--- src/rtl/eth_pcs_66_64_dec.sv ---
// 10GBASE-R receive 64b/66b decoder: gathers a 66-bit block over narrow transfers,
// classifies and decodes it through the receive state machine and replays it as XGMII.

package eth_pcs_params_pkg;
    localparam int unsigned W_BYTE          = 8;
    localparam int unsigned N_CHANNELS      = 4;
    localparam int unsigned W_SYNC          = 2;
    localparam int unsigned W_DATA          = N_CHANNELS * W_BYTE;
    localparam int unsigned N_TRANS_PER_BLK = 2;
    localparam int unsigned W_TRANS_PER_BLK = 1;
    localparam int unsigned W_BLK           = W_DATA * N_TRANS_PER_BLK;
    localparam int unsigned N_LANES         = W_BLK / W_BYTE;
    localparam int unsigned W_CODE          = 7;

    localparam logic [W_SYNC-1:0] SYNC_DATA = 2'b01;
    localparam logic [W_SYNC-1:0] SYNC_CTRL = 2'b10;

    localparam logic [7:0] C_TYPE  = 8'h1E;
    localparam logic [7:0] S0_TYPE = 8'h78;
    localparam logic [7:0] S4_TYPE = 8'h33;
    localparam logic [7:0] T0_TYPE = 8'h87;
    localparam logic [7:0] T1_TYPE = 8'h99;
    localparam logic [7:0] T2_TYPE = 8'hAA;
    localparam logic [7:0] T3_TYPE = 8'hB4;
    localparam logic [7:0] T4_TYPE = 8'hCC;
    localparam logic [7:0] T5_TYPE = 8'hD2;
    localparam logic [7:0] T6_TYPE = 8'hE1;
    localparam logic [7:0] T7_TYPE = 8'hFF;

    localparam logic [W_CODE-1:0] CODE_IDLE = 7'h00;

    localparam logic [7:0] SYM_IDLE  = 8'h07;
    localparam logic [7:0] SYM_START = 8'hFB;
    localparam logic [7:0] SYM_TERM  = 8'hFD;
    localparam logic [7:0] SYM_ERR   = 8'hFE;
endpackage

module eth_pcs_66_64_dec
    import eth_pcs_params_pkg::*;
(
    input  logic                       i_clk,
    input  logic                       i_reset,
    input  logic                       i_clk_en,
    input  logic [W_TRANS_PER_BLK-1:0] i_trans_cnt,
    input  logic                       i_blk_lock,
    input  logic [W_SYNC-1:0]          i_sync_data,
    input  logic [W_DATA-1:0]          i_pld_data,
    output logic [N_CHANNELS-1:0]      o_xgmii_ctrl,
    output logic [W_DATA-1:0]          o_xgmii_data,
    output logic                       o_blk_err
);

    typedef enum logic [2:0] {RX_INIT, RX_C, RX_D, RX_T, RX_E} rx_state_t;
    typedef enum logic [2:0] {BLK_C, BLK_S, BLK_D, BLK_T, BLK_E} blk_cls_t;

    localparam int unsigned W_STORED = W_BLK - W_DATA;

    rx_state_t               r_state;
    rx_state_t               w_state_nxt;
    rx_state_t               w_fsm_nxt;
    blk_cls_t                w_cls;

    logic [W_SYNC-1:0]       r_sync;
    logic [W_STORED-1:0]     r_pld;
    logic                    r_have_first;
    logic [W_BLK-1:0]        r_out_data;
    logic [N_LANES-1:0]      r_out_ctrl;
    logic                    r_blk_err;

    logic [W_BLK-1:0]        w_blk;
    logic [W_BLK-1:0]        w_blk_sh;
    logic [7:0]              w_type;
    logic [2:0]              w_t_pos;
    logic [W_BLK-1:0]        w_dec_data;
    logic [N_LANES-1:0]      w_dec_ctrl;
    logic [W_BLK-1:0]        w_out_data_nxt;
    logic [N_LANES-1:0]      w_out_ctrl_nxt;
    logic                    w_blk_err_nxt;
    logic                    w_decode_pt;

    assign w_blk       = {i_pld_data, r_pld};
    assign w_blk_sh    = w_blk >> W_BYTE;
    assign w_type      = w_blk[7:0];
    // A block whose first transfer was lost to reset is never decoded.
    assign w_decode_pt = i_clk_en && r_have_first &&
                         (i_trans_cnt == W_TRANS_PER_BLK'(N_TRANS_PER_BLK - 1));

    // Block classification from sync header and type byte
    always_comb begin
        w_cls   = BLK_E;
        w_t_pos = 3'd0;
        if (r_sync == SYNC_DATA) begin
            w_cls = BLK_D;
        end else if (r_sync == SYNC_CTRL) begin
            case (w_type)
                C_TYPE:           w_cls = BLK_C;
                S0_TYPE, S4_TYPE: w_cls = BLK_S;
                T0_TYPE: begin w_cls = BLK_T; w_t_pos = 3'd0; end
                T1_TYPE: begin w_cls = BLK_T; w_t_pos = 3'd1; end
                T2_TYPE: begin w_cls = BLK_T; w_t_pos = 3'd2; end
                T3_TYPE: begin w_cls = BLK_T; w_t_pos = 3'd3; end
                T4_TYPE: begin w_cls = BLK_T; w_t_pos = 3'd4; end
                T5_TYPE: begin w_cls = BLK_T; w_t_pos = 3'd5; end
                T6_TYPE: begin w_cls = BLK_T; w_t_pos = 3'd6; end
                T7_TYPE: begin w_cls = BLK_T; w_t_pos = 3'd7; end
                default:          w_cls = BLK_E;
            endcase
        end
    end

    // Block decode to eight XGMII lanes
    always_comb begin
        w_dec_data = {N_LANES{SYM_ERR}};
        w_dec_ctrl = '1;
        case (w_cls)
            BLK_D: begin
                w_dec_data = w_blk;
                w_dec_ctrl = '0;
            end
            BLK_C: begin
                for (int j = 0; j < int'(N_LANES); j++) begin
                    w_dec_data[W_BYTE*j +: W_BYTE] =
                        (w_blk[W_BYTE + W_CODE*j +: W_CODE] == CODE_IDLE) ? SYM_IDLE : SYM_ERR;
                end
            end
            BLK_S: begin
                if (w_type == S0_TYPE) begin
                    w_dec_data = {w_blk[W_BLK-1:8], SYM_START};
                    w_dec_ctrl = 8'h01;
                end else begin
                    w_dec_data = {w_blk[W_BLK-1:40], SYM_START, {4{SYM_IDLE}}};
                    w_dec_ctrl = 8'h1F;
                end
            end
            BLK_T: begin
                for (int j = 0; j < int'(N_LANES); j++) begin
                    if (j < int'(w_t_pos)) begin
                        w_dec_data[W_BYTE*j +: W_BYTE] = w_blk_sh[W_BYTE*j +: W_BYTE];
                        w_dec_ctrl[j] = 1'b0;
                    end else if (j == int'(w_t_pos)) begin
                        w_dec_data[W_BYTE*j +: W_BYTE] = SYM_TERM;
                    end else begin
                        w_dec_data[W_BYTE*j +: W_BYTE] = SYM_IDLE;
                    end
                end
            end
            default: ;
        endcase
    end

    // Receive state machine: next state and registered output block
    always_comb begin
        w_fsm_nxt      = RX_E;
        w_state_nxt    = r_state;
        w_out_data_nxt = r_out_data;
        w_out_ctrl_nxt = r_out_ctrl;
        w_blk_err_nxt  = r_blk_err;

        case (r_state)
            RX_D: begin
                case (w_cls)
                    BLK_D:   w_fsm_nxt = RX_D;
                    BLK_T:   w_fsm_nxt = RX_T;
                    default: w_fsm_nxt = RX_E;
                endcase
            end
            RX_E: begin
                case (w_cls)
                    BLK_C:   w_fsm_nxt = RX_C;
                    BLK_S:   w_fsm_nxt = RX_D;
                    BLK_D:   w_fsm_nxt = RX_D;
                    BLK_T:   w_fsm_nxt = RX_T;
                    default: w_fsm_nxt = RX_E;
                endcase
            end
            default: begin
                case (w_cls)
                    BLK_C:   w_fsm_nxt = RX_C;
                    BLK_S:   w_fsm_nxt = RX_D;
                    default: w_fsm_nxt = RX_E;
                endcase
            end
        endcase

        if (w_decode_pt) begin
            if (!i_blk_lock) begin
                w_state_nxt    = RX_INIT;
                w_out_data_nxt = {N_LANES{SYM_ERR}};
                w_out_ctrl_nxt = '1;
                w_blk_err_nxt  = 1'b0;
            end else if (w_fsm_nxt == RX_E) begin
                w_state_nxt    = RX_E;
                w_out_data_nxt = {N_LANES{SYM_ERR}};
                w_out_ctrl_nxt = '1;
                w_blk_err_nxt  = 1'b1;
            end else begin
                w_state_nxt    = w_fsm_nxt;
                w_out_data_nxt = w_dec_data;
                w_out_ctrl_nxt = w_dec_ctrl;
                w_blk_err_nxt  = 1'b0;
            end
        end
    end

    always_ff @(posedge i_clk or posedge i_reset) begin
        if (i_reset) begin
            r_state      <= RX_INIT;
            r_sync       <= '0;
            r_pld        <= '0;
            r_have_first <= 1'b0;
            r_out_data   <= {N_LANES{SYM_IDLE}};
            r_out_ctrl   <= '1;
            r_blk_err    <= 1'b0;
        end else if (i_clk_en) begin
            r_state    <= w_state_nxt;
            r_out_data <= w_out_data_nxt;
            r_out_ctrl <= w_out_ctrl_nxt;
            r_blk_err  <= w_blk_err_nxt;
            if (i_trans_cnt == '0) begin
                r_sync       <= i_sync_data;
                r_have_first <= 1'b1;
            end else if (w_decode_pt) begin
                r_have_first <= 1'b0;
            end
            for (int k = 0; k < int'(N_TRANS_PER_BLK) - 1; k++) begin
                if (i_trans_cnt == W_TRANS_PER_BLK'(k)) begin
                    r_pld[W_DATA*k +: W_DATA] <= i_pld_data;
                end
            end
        end
    end

    // Replay lane group selected by the live transfer index
    always_comb begin
        o_xgmii_data = r_out_data[W_DATA-1:0];
        o_xgmii_ctrl = r_out_ctrl[N_CHANNELS-1:0];
        for (int k = 1; k < int'(N_TRANS_PER_BLK); k++) begin
            if (i_trans_cnt == W_TRANS_PER_BLK'(k)) begin
                o_xgmii_data = r_out_data[W_DATA*k +: W_DATA];
                o_xgmii_ctrl = r_out_ctrl[N_CHANNELS*k +: N_CHANNELS];
            end
        end
    end

    assign o_blk_err = r_blk_err;

endmodule

--- config.mk ---
export PLATFORM = ihp-sg13g2
export DESIGN_NAME = eth_pcs_66_64_dec
export DESIGN_NICKNAME = d
export VERILOG_FILES = /design/src/rtl/eth_pcs_66_64_dec.sv
export SDC_FILE = /design/constraint.sdc
export NUM_CORES = 1
export LEC_CHECK = 0
export BUFFER_PORTS_ARGS = -buffer_cell sg13g2_buf_2
export CAP_MARGIN = 5
export CORE_MARGIN = 20
export CORE_UTILIZATION = 45
export CTS_CLUSTER_SIZE = 8
export DETAILED_ROUTE_END_ITERATION = 8
export GPL_ROUTABILITY_DRIVEN = 1
export PLACE_DENSITY = 0.65
export SETUP_SLACK_MARGIN = 0.05
export SYNTH_ARGS = -nofsm -noshare
export SYNTH_HDL_FRONTEND = slang
export SYNTH_SLANG_ARGS = --single-unit
--- constraint.sdc ---
create_clock -name i_clk -period 7.6 [get_ports i_clk]
set_clock_uncertainty 0.1 [all_clocks]
set_input_delay 0.76 -clock i_clk [delete_from_list [all_inputs] [get_ports i_clk]]
set_output_delay 0.76 -clock i_clk [all_outputs]
set_load 0.05 [all_outputs]
--- ihp-sg13g2_excerpts/config.mk ---
# Excerpt of ihp-sg13g2/config.mk
# A value set with ?= is a default, which the design's own settings replace.
export DONT_USE_CELLS += \
sg13g2_lgcp_1 \
sg13g2_sighold \
sg13g2_slgcp_1 \
sg13g2_dfrbp_2
export IO_PLACER_V ?= Metal2
export IO_PLACER_H ?= Metal3
export CORE_MARGIN ?= 17.5
export PLACE_DENSITY ?= 0.65
export MIN_ROUTING_LAYER    ?= Metal2
export MAX_ROUTING_LAYER    ?= Metal5
--- ihp-sg13g2_excerpts/tech.lef ---
# Excerpt of ihp-sg13g2/lef/sg13g2_tech.lef
LAYER Metal2
  TYPE ROUTING ;
  DIRECTION VERTICAL ;
  PITCH 0.48 ;
  WIDTH 0.20 ;
END Metal2
LAYER Metal3
  TYPE ROUTING ;
  DIRECTION HORIZONTAL ;
  PITCH 0.42 ;
  WIDTH 0.20 ;
END Metal3
LAYER Metal4
  TYPE ROUTING ;
  DIRECTION VERTICAL ;
  PITCH 0.48 ;
  WIDTH 0.20 ;
END Metal4
LAYER Metal5
  TYPE ROUTING ;
  DIRECTION HORIZONTAL ;
  PITCH 0.42 ;
  WIDTH 0.20 ;
END Metal5
# Excerpt of ihp-sg13g2/lef/sg13g2_stdcell.lef
SITE CoreSite
  CLASS CORE ;
  SIZE 0.48 BY 3.78 ;
END CoreSite
--- ihp-sg13g2_excerpts/setRC.tcl ---
# Excerpt of ihp-sg13g2/setRC.tcl
# Resistance in kohm and capacitance in pF, per um of wire. Final timing uses extracted values instead.
set_layer_rc -layer Metal2 -resistance 2.53519E-03 -capacitance 1.69121E-04
set_layer_rc -layer Metal3 -resistance 1.54329E-03 -capacitance 1.82832E-04
set_layer_rc -layer Metal4 -resistance 6.31424E-04 -capacitance 1.66454E-04
set_layer_rc -layer Metal5 -resistance 6.84051E-04 -capacitance 8.57431E-05
set_wire_rc -signal -resistance 2.07259E-03 -capacitance 1.73072E-04
set_wire_rc -clock -resistance 2.48603E-03 -capacitance 1.44812E-04
--- ihp-sg13g2_excerpts/cells.lib ---
/* Excerpt of the cell library that the flow read, with its values unchanged. Cells: for some kinds
   of gate, the type with the most instances after synthesis of the first run. It also covers part
   of the worst setup path after layout of the first run. Some of that path's arcs have their delay
   table, in full. Where several tables fit an arc's edges, the slowest sets its delay; tables that
   set no delay on this path are left out. The other tables are samples, cut to their first index
   points. Other cells, attributes and tables are omitted. */
/* ihp-sg13g2/lib/sg13g2_stdcell_typ_1p20V_25C.lib */
library (sg13g2_stdcell_typ_1p20V_25C) {
  delay_model : table_lookup;
  capacitive_load_unit (1,pf);
  leakage_power_unit : "1pW";
  time_unit : "1ns";
  voltage_unit : "1V";
  nom_temperature : 25;
  nom_voltage : 1.2;
  operating_conditions (sg13g2_stdcell_typ_1p20V_25C) {
    process : 1;
    temperature : 25;
    voltage : 1.2;
  }
  lu_table_template (TIMING_DELAY_7x7ds1) {
    variable_1 : input_net_transition;
    variable_2 : total_output_net_capacitance;
  }
  power_lut_template (passive_POWER_7x1ds1) {
    variable_1 : input_transition_time;
  }
  cell (sg13g2_a22oi_1) {
    area : 10.8486;
    cell_leakage_power : 138.865;
    pin (Y) {
      direction : "output";
      function : "!((A1*A2)+(B1*B2))";
      max_capacitance : 0.3;
    }
    pin (A1) {
      direction : "input";
      capacitance : 0.00310361;
      rise_capacitance : 0.00308057;
      fall_capacitance : 0.00312665;
    }
    pin (A2) {
      direction : "input";
      capacitance : 0.00309569;
      rise_capacitance : 0.00314706;
      fall_capacitance : 0.00304433;
    }
    pin (B1) {
      direction : "input";
      capacitance : 0.00303787;
      rise_capacitance : 0.00317505;
      fall_capacitance : 0.0029007;
    }
    pin (B2) {
      direction : "input";
      capacitance : 0.00301539;
      rise_capacitance : 0.00307879;
      fall_capacitance : 0.002952;
    }
  }
  cell (sg13g2_buf_2) {
    area : 9.072;
    pin (X) {
      direction : "output";
      function : "A";
      max_capacitance : 0.6;
      timing () {
        related_pin : "A";
        timing_sense : positive_unate;
        timing_type : combinational;
        cell_rise (TIMING_DELAY_7x7ds1) {
          index_1 ("0.0186, 0.0966, 0.174, 0.3294, 0.6408, 1.263, 2.5074");
          index_2 ("0.001, 0.0468, 0.078, 0.1296, 0.216, 0.36, 0.6");
          values ( \
            "0.0560683, 0.126202, 0.169967, 0.241918, 0.362315, 0.562233, 0.895548", \
            "0.0935084, 0.164723, 0.20844, 0.280341, 0.400506, 0.601202, 0.934418", \
            "0.117733, 0.190429, 0.234213, 0.306203, 0.42641, 0.626761, 0.960431", \
            "0.152792, 0.229717, 0.272788, 0.344359, 0.46425, 0.664215, 0.997503", \
            "0.200937, 0.287749, 0.330368, 0.401223, 0.520785, 0.719891, 1.05289", \
            "0.26609, 0.368462, 0.411913, 0.48229, 0.601108, 0.800279, 1.13212", \
            "0.354724, 0.48041, 0.528316, 0.600564, 0.719995, 0.917843, 1.24889" \
          );
        }
      }
    }
    pin (A) {
      direction : "input";
      capacitance : 0.00261926;
      rise_capacitance : 0.002663;
      fall_capacitance : 0.00257552;
    }
  }
  cell (sg13g2_dfrbpq_1) {
    area : 48.9888;
    cell_leakage_power : 510.516;
    pin (Q) {
      direction : "output";
      function : "IQ";
      max_capacitance : 0.3;
    }
    pin (CLK) {
      direction : "input";
      capacitance : 0.00276968;
      rise_capacitance : 0.00296935;
      fall_capacitance : 0.00253673;
      internal_power () {
        rise_power (passive_POWER_7x1ds1) {
          index_1 ("0.0186, 0.0966");
          values ( \
            "0.0110468, 0.0106605" \
          );
        }
      }
    }
    pin (D) {
      direction : "input";
      capacitance : 0.00141962;
      rise_capacitance : 0.00140953;
      fall_capacitance : 0.00142972;
    }
    pin (RESET_B) {
      direction : "input";
      capacitance : 0.00508666;
      rise_capacitance : 0.00509659;
      fall_capacitance : 0.00507838;
    }
    ff (IQ,IQN) {
      clear : "RESET_B'";
      clocked_on : "CLK";
      next_state : "D";
    }
  }
  cell (sg13g2_o21ai_1) {
    area : 9.072;
    cell_leakage_power : 126.64;
    pin (Y) {
      direction : "output";
      function : "!((A1+A2)*B1)";
      max_capacitance : 0.3;
      timing () {
        related_pin : "B1";
        timing_sense : negative_unate;
        timing_type : combinational;
        when : "(!A1 * A2)";
        cell_rise (TIMING_DELAY_7x7ds1) {
          index_1 ("0.0186, 0.0966, 0.174, 0.3294, 0.6408, 1.263, 2.5074");
          index_2 ("0.001, 0.0234, 0.039, 0.0648, 0.108, 0.18, 0.3");
          values ( \
            "0.0262113, 0.103863, 0.156151, 0.242507, 0.386914, 0.627693, 1.0289", \
            "0.049992, 0.147256, 0.200681, 0.287231, 0.43188, 0.672791, 1.0747", \
            "0.0625123, 0.18345, 0.241251, 0.329751, 0.474512, 0.715363, 1.11694", \
            "0.0802571, 0.241576, 0.311932, 0.411152, 0.56194, 0.803997, 1.20556", \
            "0.103777, 0.328262, 0.421662, 0.547293, 0.722422, 0.979961, 1.38616", \
            "0.13537, 0.446501, 0.576663, 0.744918, 0.972709, 1.28196, 1.72688", \
            "0.176977, 0.604649, 0.788552, 1.02673, 1.33513, 1.7471, 2.29607" \
          );
        }
      }
    }
    pin (A1) {
      direction : "input";
      capacitance : 0.00337155;
      rise_capacitance : 0.00346418;
      fall_capacitance : 0.00327892;
    }
    pin (A2) {
      direction : "input";
      capacitance : 0.0033406;
      rise_capacitance : 0.00352754;
      fall_capacitance : 0.00315366;
    }
    pin (B1) {
      direction : "input";
      capacitance : 0.00320963;
      rise_capacitance : 0.00329962;
      fall_capacitance : 0.00311964;
    }
  }
}
# Cells and area after synthesis of the first run, for the excerpt's cell types
# lib_cell count area_um2
set synth_cells_by_type {}
lappend synth_cells_by_type {dfrbpq_1 110 5388.8}
lappend synth_cells_by_type {a22oi_1 92 998.1}
lappend synth_cells_by_type {o21ai_1 75 680.4}
lappend synth_cells_by_type {buf_2 9 81.6}
lappend synth_cells_by_type {{types not in the excerpt (28)} 394 3804.8}
lappend synth_cells_by_type {total 680 10953.7}

# Cell delays on the worst setup path of the routed design of the first run
# Extracted parasitics: loads include the wires, and delays are computed at the effective capacitance, not at the whole load.
dict set report layout_launch {
  path_type {in2out}
  port_arrival_ns 0.7600
}
# lib_cell pins edges wire_delay_in_ns in_slew_ns fanout output_load_pF arc_delay_ns
set layout_arcs {}
lappend layout_arcs {buf_2 A->X rise->rise 0.0000 0.0001 8 0.0318 0.0939}
lappend layout_arcs {buf_1 A->X rise->rise 0.0004 0.0735 8 0.0375 0.1783}
lappend layout_arcs {buf_1 A->X rise->rise 0.0009 0.1583 7 0.0374 0.2049}
lappend layout_arcs {buf_1 A->X rise->rise 0.0012 0.1582 8 0.0362 0.2018}
lappend layout_arcs {nand2_1 B->Y rise->fall 0.0006 0.1534 1 0.0046 0.0889}
lappend layout_arcs {o21ai_1 B1->Y fall->rise 0.0000 0.0522 1 0.0046 0.0501}
lappend layout_arcs {buf_2 A->X rise->rise 0.0000 0.0919 1 0.0525 0.1699}
dict set report layout_capture {
  arrival_ns 1.7520
  t_required_ns 6.7400
  path_slack_ns 4.9880
}

==> results of run 1 <==
-- cells by family after synthesis --
| group | Yosys count | synth area share |
|---|---|---|
| AOI/OAI and AO/OA | 213 | 0.2006 |
| xor gates and xnor gates | 1 | 0.001325 |
| and+or+nand+nor | 196 | 0.1622 |
| muxes | 34 | 0.05632 |
| DFF | 110 | 0.4920 |
| buffers and inverters | 126 | 0.08763 |
-- layout make-up --
class	instances	area (µm²)
fillers	1352	11210
flip-flops and latches	110	5389
multi-input cells	444	4609
repair buffers	143	1174
clock buffers	17	749.3
inverters	69	375.6
clock inverters	2	10.89
-- metal layers --
metal   vias up  global-route usage  part of all wire  routed length [µm]
Metal5        -                   0           0.00023                   6
Metal4        4            0.001606             0.047                1219
Metal1     2699                   -                 -                   -
Metal3      234              0.1426              0.45               11660
Metal2     2587              0.2216              0.50               12850
-- flip-flops by register name, indices dropped and copies added (netlist names) --
name	cells
r_state	3
r_out_data	64
r_out_ctrl	8
r_sync	2
r_have_first	1
r_pld	32
-- placed cells by master, fill, tap and decap left out, types with 7 or more instances in the layout --
master	synthesis	final
a21o_1	7	7
a21oi_1	25	25
a221oi_1	13	13
a22oi_1	92	92
and2_1	16	16
buf_1	33	68
buf_16	0	16
buf_2	9	75
dfrbpq_1	110	110
inv_1	69	71
mux2_1	34	34
nand2_1	66	66
nand2b_1	10	10
nand3_1	11	11
nor2_1	18	18
nor2b_1	19	19
nor3_1	10	10
nor4_1	13	13
o21ai_1	75	75
-- per-stage QoR --
step	utilization	instance area (µm²)	instances	worst slack, ns	power, W
6_report	0.5234	12310	785	4.988	0.001531
3_3_place_gp	0.4910	11550	766	4.986	0.001052
2_1_floorplan	-	10960	680	4.644	0.0009975
5_1_grt	0.5234	12310	785	4.836	0.001578
3_5_place_dp	0.4910	11550	766	4.954	0.001056
4_1_cts	0.5234	12310	785	4.953	0.001536
-- final timing paths --
check                                    start               to  slack [ns]  cells past startpoint
worst max-delay path               i_trans_cnt  o_xgmii_data[5]        4.99                      7
worst min-delay path            r_out_data[17]   r_out_data[17]        0.18                      2
worst max register to register        r_pld[4]   r_out_data[45]        5.13                      9
worst min register to register  r_out_data[17]   r_out_data[17]        0.18                      2
max in group asynchronous              i_reset   r_out_data[40]        5.62                      6
min in group asynchronous              i_reset   r_out_data[28]        0.76                      2
-- report_power, final --
part	total (W)	internal, W	switching (W)
Clock	0.000479	0.000316	0.000163
Sequential	0.000853	0.000822	0.0000304
Combinational	0.000199	0.0000724	0.000127
-- worst max-delay path, cell delays in order --
cell and delay, ns:
buf_2 0.09, buf_1 0.18, buf_1 0.20, buf_1 0.20, nand2_1 0.09, o21ai_1 0.05, buf_2 0.17
==> metrics.txt, run 1 <==
TNS Setup 0 ns; outcome finished, violations left; diodes inserted 0; synth-to-layout area growth 12.32%; DRT Pass-1 Iters 5; Routed WL 25740 µm; vias per cell 7.037; largest net degree at the start of global routing 17; Synth area leaders dfrbpq_1 (49%), a22oi_1 (9.1%), o21ai_1 (6.2%); hold slack 0.1838 ns; H-tree depth 4; Slew HR 0.8105; Syn Std Cell Area 10960 µm²; Pwr Density 124.4 nW/µm²; top cell type's share of synthesized area 0.4920; detailed-route DRC error count 0; via count 5524; 1st-iter DRT viols 486; Placeable Area 23510 µm²; Worst-Margin Slew 0.4753 ns; Ports 76; Die Area 38430 µm²; register area share after synthesis 0.4920; grt total ovfl 0; vias in the first global route 5590; top-count cell post-synth dfrbpq_1; CTS Buf Count 17; mean post-synth cell area 16.11 µm²; Global Route Usage Sum 0.08924; pins over their fanout limit 1; initial antenna violation count 0; initial core utilization 0.4660; Max clock buf depth 2; crit path max fanout 8; CP startpoint kind primary input; global-route wire length before repair 39330 µm; unrepaired setup endpoints after global routing no; PortBufs 75; worst skew pair latency 0.30 ns; clock sink count 110; Seq cells post-synth 110; CTS root buffer buf_8; syn_nets 719; post-synth top area cell dfrbpq_1; Max Fclk 382.9 MHz; synth unique cells 32; Finish-stage setup viols 0; WL per Instance 32.79 µm; Cell Rows 40; Post-synth top cells dfrbpq_1 (110), a22oi_1 (92), o21ai_1 (75); chip width 196.0 µm; final hold viol count 0; Post-DRT Antenna Nets 0; # Post-CTS Setup Buffers 0; ys flop type dfrbpq_1; clock slew at reported path FFs 0.03 ns; period utilisation layout 0.3437; failing checks max-fanout violations; Period minus WS final 2.612 ns; P_leak 765.2 nW; Post-DP HPWL 20580 µm; share of cells above drive strength 1 0.1287; maximum vdd ir drop 0.002115 V; # Taps 0; Slew Viols, Final 0; synth warn 1; post-CTS sizing 0; Critical Path End Type primary output; CP required 6.74 ns; die height 196.0 µm; hold buffers post-CTS 0; Hold WC Path Type reg2reg; # nets final 824; CTS tree done; WP data arrival 1.75 ns; Mapped Cells 680; Final Wtd Congestion 0.5213; max-cap violations 0; critical path type in2out
Power figures use the tool's default switching activity.
==> run 2: changes to the inputs <==
PLACE_DENSITY = 0.68   (was 0.65)
clock period = 2.35 ns   (was 7.6 ns; I/O delays follow)
==> metrics.txt, run 2 (same netlist as run 1, synthesis figures left out) <==
outcome finished, violations left; failing checks max-fanout violations; CP required 2.40 ns (-4.34 ns); Top Registers r_out_data (64), r_pld (32), r_out_ctrl (8); clock sink count 110 (unchanged); Placeable Area 23510 µm² (unchanged); Cell Rows 40 (unchanged); max FFs per register 64 (unchanged); detailed-route DRC error count 0 (unchanged); # fillers 1317 (-2.6%); Reg2Reg Launch Point r_pld[3]; WL per Instance 33.80 µm (+3.1%); Worst R2R End r_out_data[19]; worst skew pair latency 0.30 ns (about the same); overall power 0.004981 W (+230%); die height 196.0 µm (unchanged); Hold Path Origin i_sync_data[1]; Max Fclk 458.9 MHz; WP data arrival 2.23 ns (+0.48 ns); 1st-iter DRT viols 466 (-4.1%); Slew Viols, Final 0 (unchanged); clock slew at reported path FFs 0.03 ns (about the same); critical path type reg2reg; # nets final 841 (+2.1%); Final Wtd Congestion 0.5224 (+0.21%); Global Route Usage Sum 0.09263 (+0.003394); diodes inserted 0 (unchanged); Worst Hold End r_sync[1]; sequential power share 0.555 (-0.002); period utilisation layout 0.9272; H-tree depth 4 (unchanged); CTS tree done; hold slack 0.03171 ns (-0.1521 ns); Ports 76 (unchanged); Post-DRT Antenna Nets 0 (unchanged); CTS root buffer buf_8; Switching Share 0.2126 (+0.003759); Reg2Reg Depth 9 (unchanged); largest net degree at the start of global routing 17 (unchanged); global-route wire length before repair 40960 µm (+4.1%); PortBufs 75 (unchanged); pins over their fanout limit 1 (unchanged); share of cells above drive strength 1 0.1334 (+0.004754); Biggest register r_out_data; synth-to-layout area growth 13.81%; Routed WL 27110 µm (+5.3%); Internal Power 0.003921 W (+220%); # Taps 0 (unchanged); initial core utilization 0.4660 (unchanged); maximum vdd ir drop 0.008268 V (+290%); grt total ovfl 0 (unchanged); Critical Path End Type register; Gate power share 0.133 (+0.003); Worst R2R Setup Slack 0.17 ns (-4.96 ns); P_leak 763.1 nW (-0.27%); Min-Delay Path Depth 2 (unchanged); post-CTS sizing 0 (unchanged); unrepaired setup endpoints after global routing no; final hold viol count 0 (unchanged); chip width 196.0 µm (unchanged); Period minus WS final 2.179 ns; commonest non-fill, non-tap cell in the layout dfrbpq_1; Psw 0.001059 W (+230%); DRT Pass-1 Iters 5 (unchanged); Worst-Margin Slew 0.5393 ns (+0.06405 ns); crit path max fanout 8 (unchanged); Die Area 38430 µm² (unchanged); max-cap violations 0 (unchanged); vias in the first global route 5642 (+0.93%); commonest non-fill, non-tap cells in the layout dfrbpq_1 (110), a22oi_1 (92), buf_1 (78), buf_2 (78), o21ai_1 (75); TNS Setup 0 ns (unchanged); Max clock buf depth 2 (unchanged); vias per cell 7.185 (+2.1%); initial antenna violation count 0 (unchanged); clock share of power 0.312 (about the same); CP startpoint kind register; via count 5762 (+4.3%); Finish-stage setup viols 0 (unchanged); Post-DP HPWL 21570 µm (+4.8%); Hold WC Path Type in2reg; CTS Buf Count 17 (unchanged); Pwr Density 399.4 nW/µm² (+220%); Slew HR 0.7849 (-0.02555)
run 2: cell count changes in the layout (fill, tap and decap cells not counted):
cell	change
inv_1	-1
dlygate4sd3_1	+2
buf_2	+3
buf_4	+2
buf_1	+10
inv_2	+1
run 2: worst max-delay path by stage:
stage	from	endpoint	slack, ns	cells after the start
after detailed placement	r_pld[3]	r_out_data[48]	0.12	9
after global routing	r_pld[6]	r_out_data[19]	0.08	9
after floorplan	r_pld[2]	r_out_data[52]	0.72	12
after CTS	r_pld[3]	r_out_data[48]	0.09	9
after global placement	r_pld[3]	r_out_data[48]	0.18	9
final	r_pld[3]	r_out_data[19]	0.17	9
run 2: what timing repair did:
item	CTS	global route
endpoints found under the hold margin	1	1
hold buffers	1	1
endpoints found under the setup margin	0	19
setup buffers	0	2
run 2: layout make-up:
class / instances / area, µm² / area share
flip-flops and latches: 110 / 5389 / 0.4321
repair buffers: 160 / 1335 / 0.1071
inverters: 69 / 377.4 / 0.03026
clock inverters: 2 / 10.89 / 0.0008730
clock buffers: 17 / 749.3 / 0.06009
multi-input cells: 444 / 4609 / 0.3696
run 2: worst max-delay path, stage by stage, from the launching register on:
cell and delay [ns]:
dfrbpq_1 0.26, and4_2 0.24, o21ai_1 0.16, or3_1 0.22, nand4_1 0.08, buf_1 0.12, buf_1 0.21, nor2_1 0.10
a221oi_1 0.39, a22oi_1 0.15
run 2: power groups by stage:
| stage | combinational, W | sequential (W) | clock [W] |
|---|---|---|---|
| 5_1_grt | 0.000711 | 0.00278 | 0.00163 |
| 3_5_place_dp | 0.000649 | 0.00278 | 0 |
| 3_3_place_gp | 0.000637 | 0.00278 | 0 |
| 2_1_floorplan | 0.000476 | 0.00274 | 0 |
| 4_1_cts | 0.000654 | 0.00276 | 0.00157 |
| 6_report | 0.000662 | 0.00276 | 0.00156 |
run 2: per-layer routing:
metal / track usage / wire (µm)
Metal5: 0 / 31
Metal2: 0.2302 / 13240
Metal3: 0.1476 / 12230
Metal4: 0.002065 / 1602
run 2: through the flow:
step	std cells	area, µm²	setup WS (ns)	utilization
floorplan	680	10960	0.7190	-
global placement	778	11650	0.1835	0.4956
detailed placement	779	11660	0.1185	0.4959
CTS	799	12440	0.08938	0.5289
global route	802	12470	0.07913	0.5303
finish	802	12470	0.1710	0.5303
==> run 3: changes to the inputs <==
GPL_TIMING_DRIVEN = 0   (was default)
==> metrics.txt, run 3 (same netlist as run 1, synthesis figures left out) <==
outcome finished, violations left; failing checks max-fanout violations; period utilisation layout 0.9463 (+0.01906); maximum vdd ir drop 0.007269 V (-12%); via count 5943 (+3.1%); Period minus WS final 2.224 ns (+0.04479 ns); placed cell area 12070 µm² (+3.5%); crit path max fanout 8 (unchanged); largest stage delay on the critical path 0.31 ns (-0.08 ns); synth-to-layout area growth 18.13%; 1st-iter DRT viols 417 (-11%); P_leak 736.9 nW (-3.4%); chip width 196.0 µm (unchanged); dpl ws -0.2644 ns (-0.3829 ns); Final Wtd Congestion 0.5100 (-2.4%); Multi-input gate area 4612 µm² (about the same); TNS Setup 0 ns (unchanged); CP Cell Sequence buf_8 -> buf_1 -> nor2b_2 -> a22oi_1 -> or3_1 -> buf_2 -> nand4_1 -> buf_4 -> a221oi_1 -> buf_4 -> buf_8 -> nor4_2 -> a22oi_1; CTS root buffer buf_8; overall power 0.005050 W (+1.4%); CP Capture Point r_out_data[4]; Finish-stage setup viols 0 (unchanged); Critical Path End Type register; Die Area 38430 µm² (unchanged); initial antenna violation count 0 (unchanged); Crit. Startpoint r_pld[4]; PortBufs 74 (-1.3%); Slew HR 0.8684 (+0.08351); Hold WC Path Type in2reg; Biggest register r_out_data; pins over their fanout limit 1 (unchanged); Worst R2R End r_out_data[4]; final instance area 12940 µm² (+3.8%); DRT Pass-1 Iters 5 (unchanged); Worst-Margin Slew 0.3299 ns (-0.2094 ns); cell family with most CP delay simple AND/OR/NAND/NOR gates; commonest non-fill, non-tap cells in the layout dfrbpq_1 (110), buf_1 (92), a22oi_1 (92), buf_2 (87), o21ai_1 (75); Cell Rows 40 (unchanged); max FFs per register 64 (unchanged); Global Route Usage Sum 0.1042 (+0.01162); Post-DP HPWL 24370 µm (+13%); die height 196.0 µm (unchanged); critical path type reg2reg; Routed WL 30030 µm (+11%); largest net degree at the start of global routing 17 (unchanged); CTS tree done; Placeable Area 23510 µm² (unchanged); Worst path depth 13 (+4); CP startpoint kind register; CTS Buf Count 17 (unchanged); Pwr Density 390.1 nW/µm² (-2.3%); Slew Viols, Final 0 (unchanged); clock slew at reported path FFs 0.03 ns (about the same); Post-DRT Antenna Nets 0 (unchanged); worst skew pair latency 0.31 ns (about the same); commonest non-fill, non-tap cell in the layout dfrbpq_1; # nets final 880 (+4.6%); Worst R2R Setup Slack 0.13 ns (-0.04 ns); Top Registers r_out_data (64), r_pld (32), r_out_ctrl (8); Ports 76 (unchanged); WP data arrival 2.28 ns (+0.05 ns); final hold viol count 0 (unchanged); clock sink count 110 (unchanged); WL per Instance 35.70 µm (+5.6%); CP required 2.41 ns (about the same); CP max-delay cell nor4_2; # Taps 0 (unchanged); Reg2Reg Depth 13 (+4); Reg2Reg Launch Point r_pld[4]; share of cells above drive strength 1 0.1581 (+0.02473); vias per cell 7.067 (-1.6%); worst setup margin 0.1262 ns (-0.04479 ns); CP Buf/Inv Count 6 (+4); global-route wire length before repair 44860 µm (+9.5%); Max clock buf depth 2 (unchanged); detailed-route DRC error count 0 (unchanged); Max Fclk 449.7 MHz (-2.0%); initial core utilization 0.4660 (unchanged); diodes inserted 0 (unchanged); max-cap violations 0 (unchanged); unrepaired setup endpoints after global routing yes; vias in the first global route 6021 (+6.7%); # fillers 1318 (+0.076%); H-tree depth 4 (unchanged); Reg area 5389 µm² (unchanged); grt total ovfl 0 (unchanged)
run 3: metal layers:
layer	global-route usage	up-vias	wire, µm
Metal1	-	2819	-
Metal2	0.2472	2793	13760
Metal3	0.1718	317	13810
Metal4	0.006883	14	2271
Metal5	0	-	188
run 3: how the worst min path moves through the flow:
stage                        start             end  slack, ns  cells past startpoint
floorplan           r_out_data[17]  r_out_data[17]       0.16                      2
global placement    r_out_data[42]  r_out_data[42]       0.18                      2
detailed placement  r_out_data[42]  r_out_data[42]       0.18                      2
CTS                 i_sync_data[1]       r_sync[1]      0.008                      2
global route         i_pld_data[8]        r_pld[8]      0.009                      2
finish              i_sync_data[0]       r_sync[0]       0.03                      2
run 3: timing repair:
| item | CTS | global route |
|---|---|---|
| pin swaps | 2 | 4 |
| endpoints found under the setup margin | 43 | 23 |
| endpoints found under the hold margin | 1 | 1 |
| hold buffers | 1 | 1 |
| resized for setup | 5 | 7 |
| setup buffers | 2 | 3 |
run 3: final cells by class:
cell class              count  share of cell area
plain buffers              57             0.04514
repair buffers            142             0.09434
clock buffers              17             0.05789
flip-flops and latches    110              0.4163
inverters                  69             0.02916
multi-input cells         444              0.3563
clock inverters             2           0.0008410
run 3: report_power, final:
| group | switching (W) | internal, W |
|---|---|---|
| clock | 0.000537 | 0.00102 |
| sequential | 0.0000885 | 0.00266 |
| combinational | 0.000463 | 0.000279 |
run 3: through the flow:
step           hold slack (ns)  utilization  cells
2_1_floorplan           0.1601            -    680
3_3_place_gp            0.1760       0.4946    754
3_5_place_dp            0.1784       0.5134    815
4_1_cts               0.007621       0.5476    837
5_1_grt               0.008763       0.5505    841
6_report               0.03413       0.5505    841
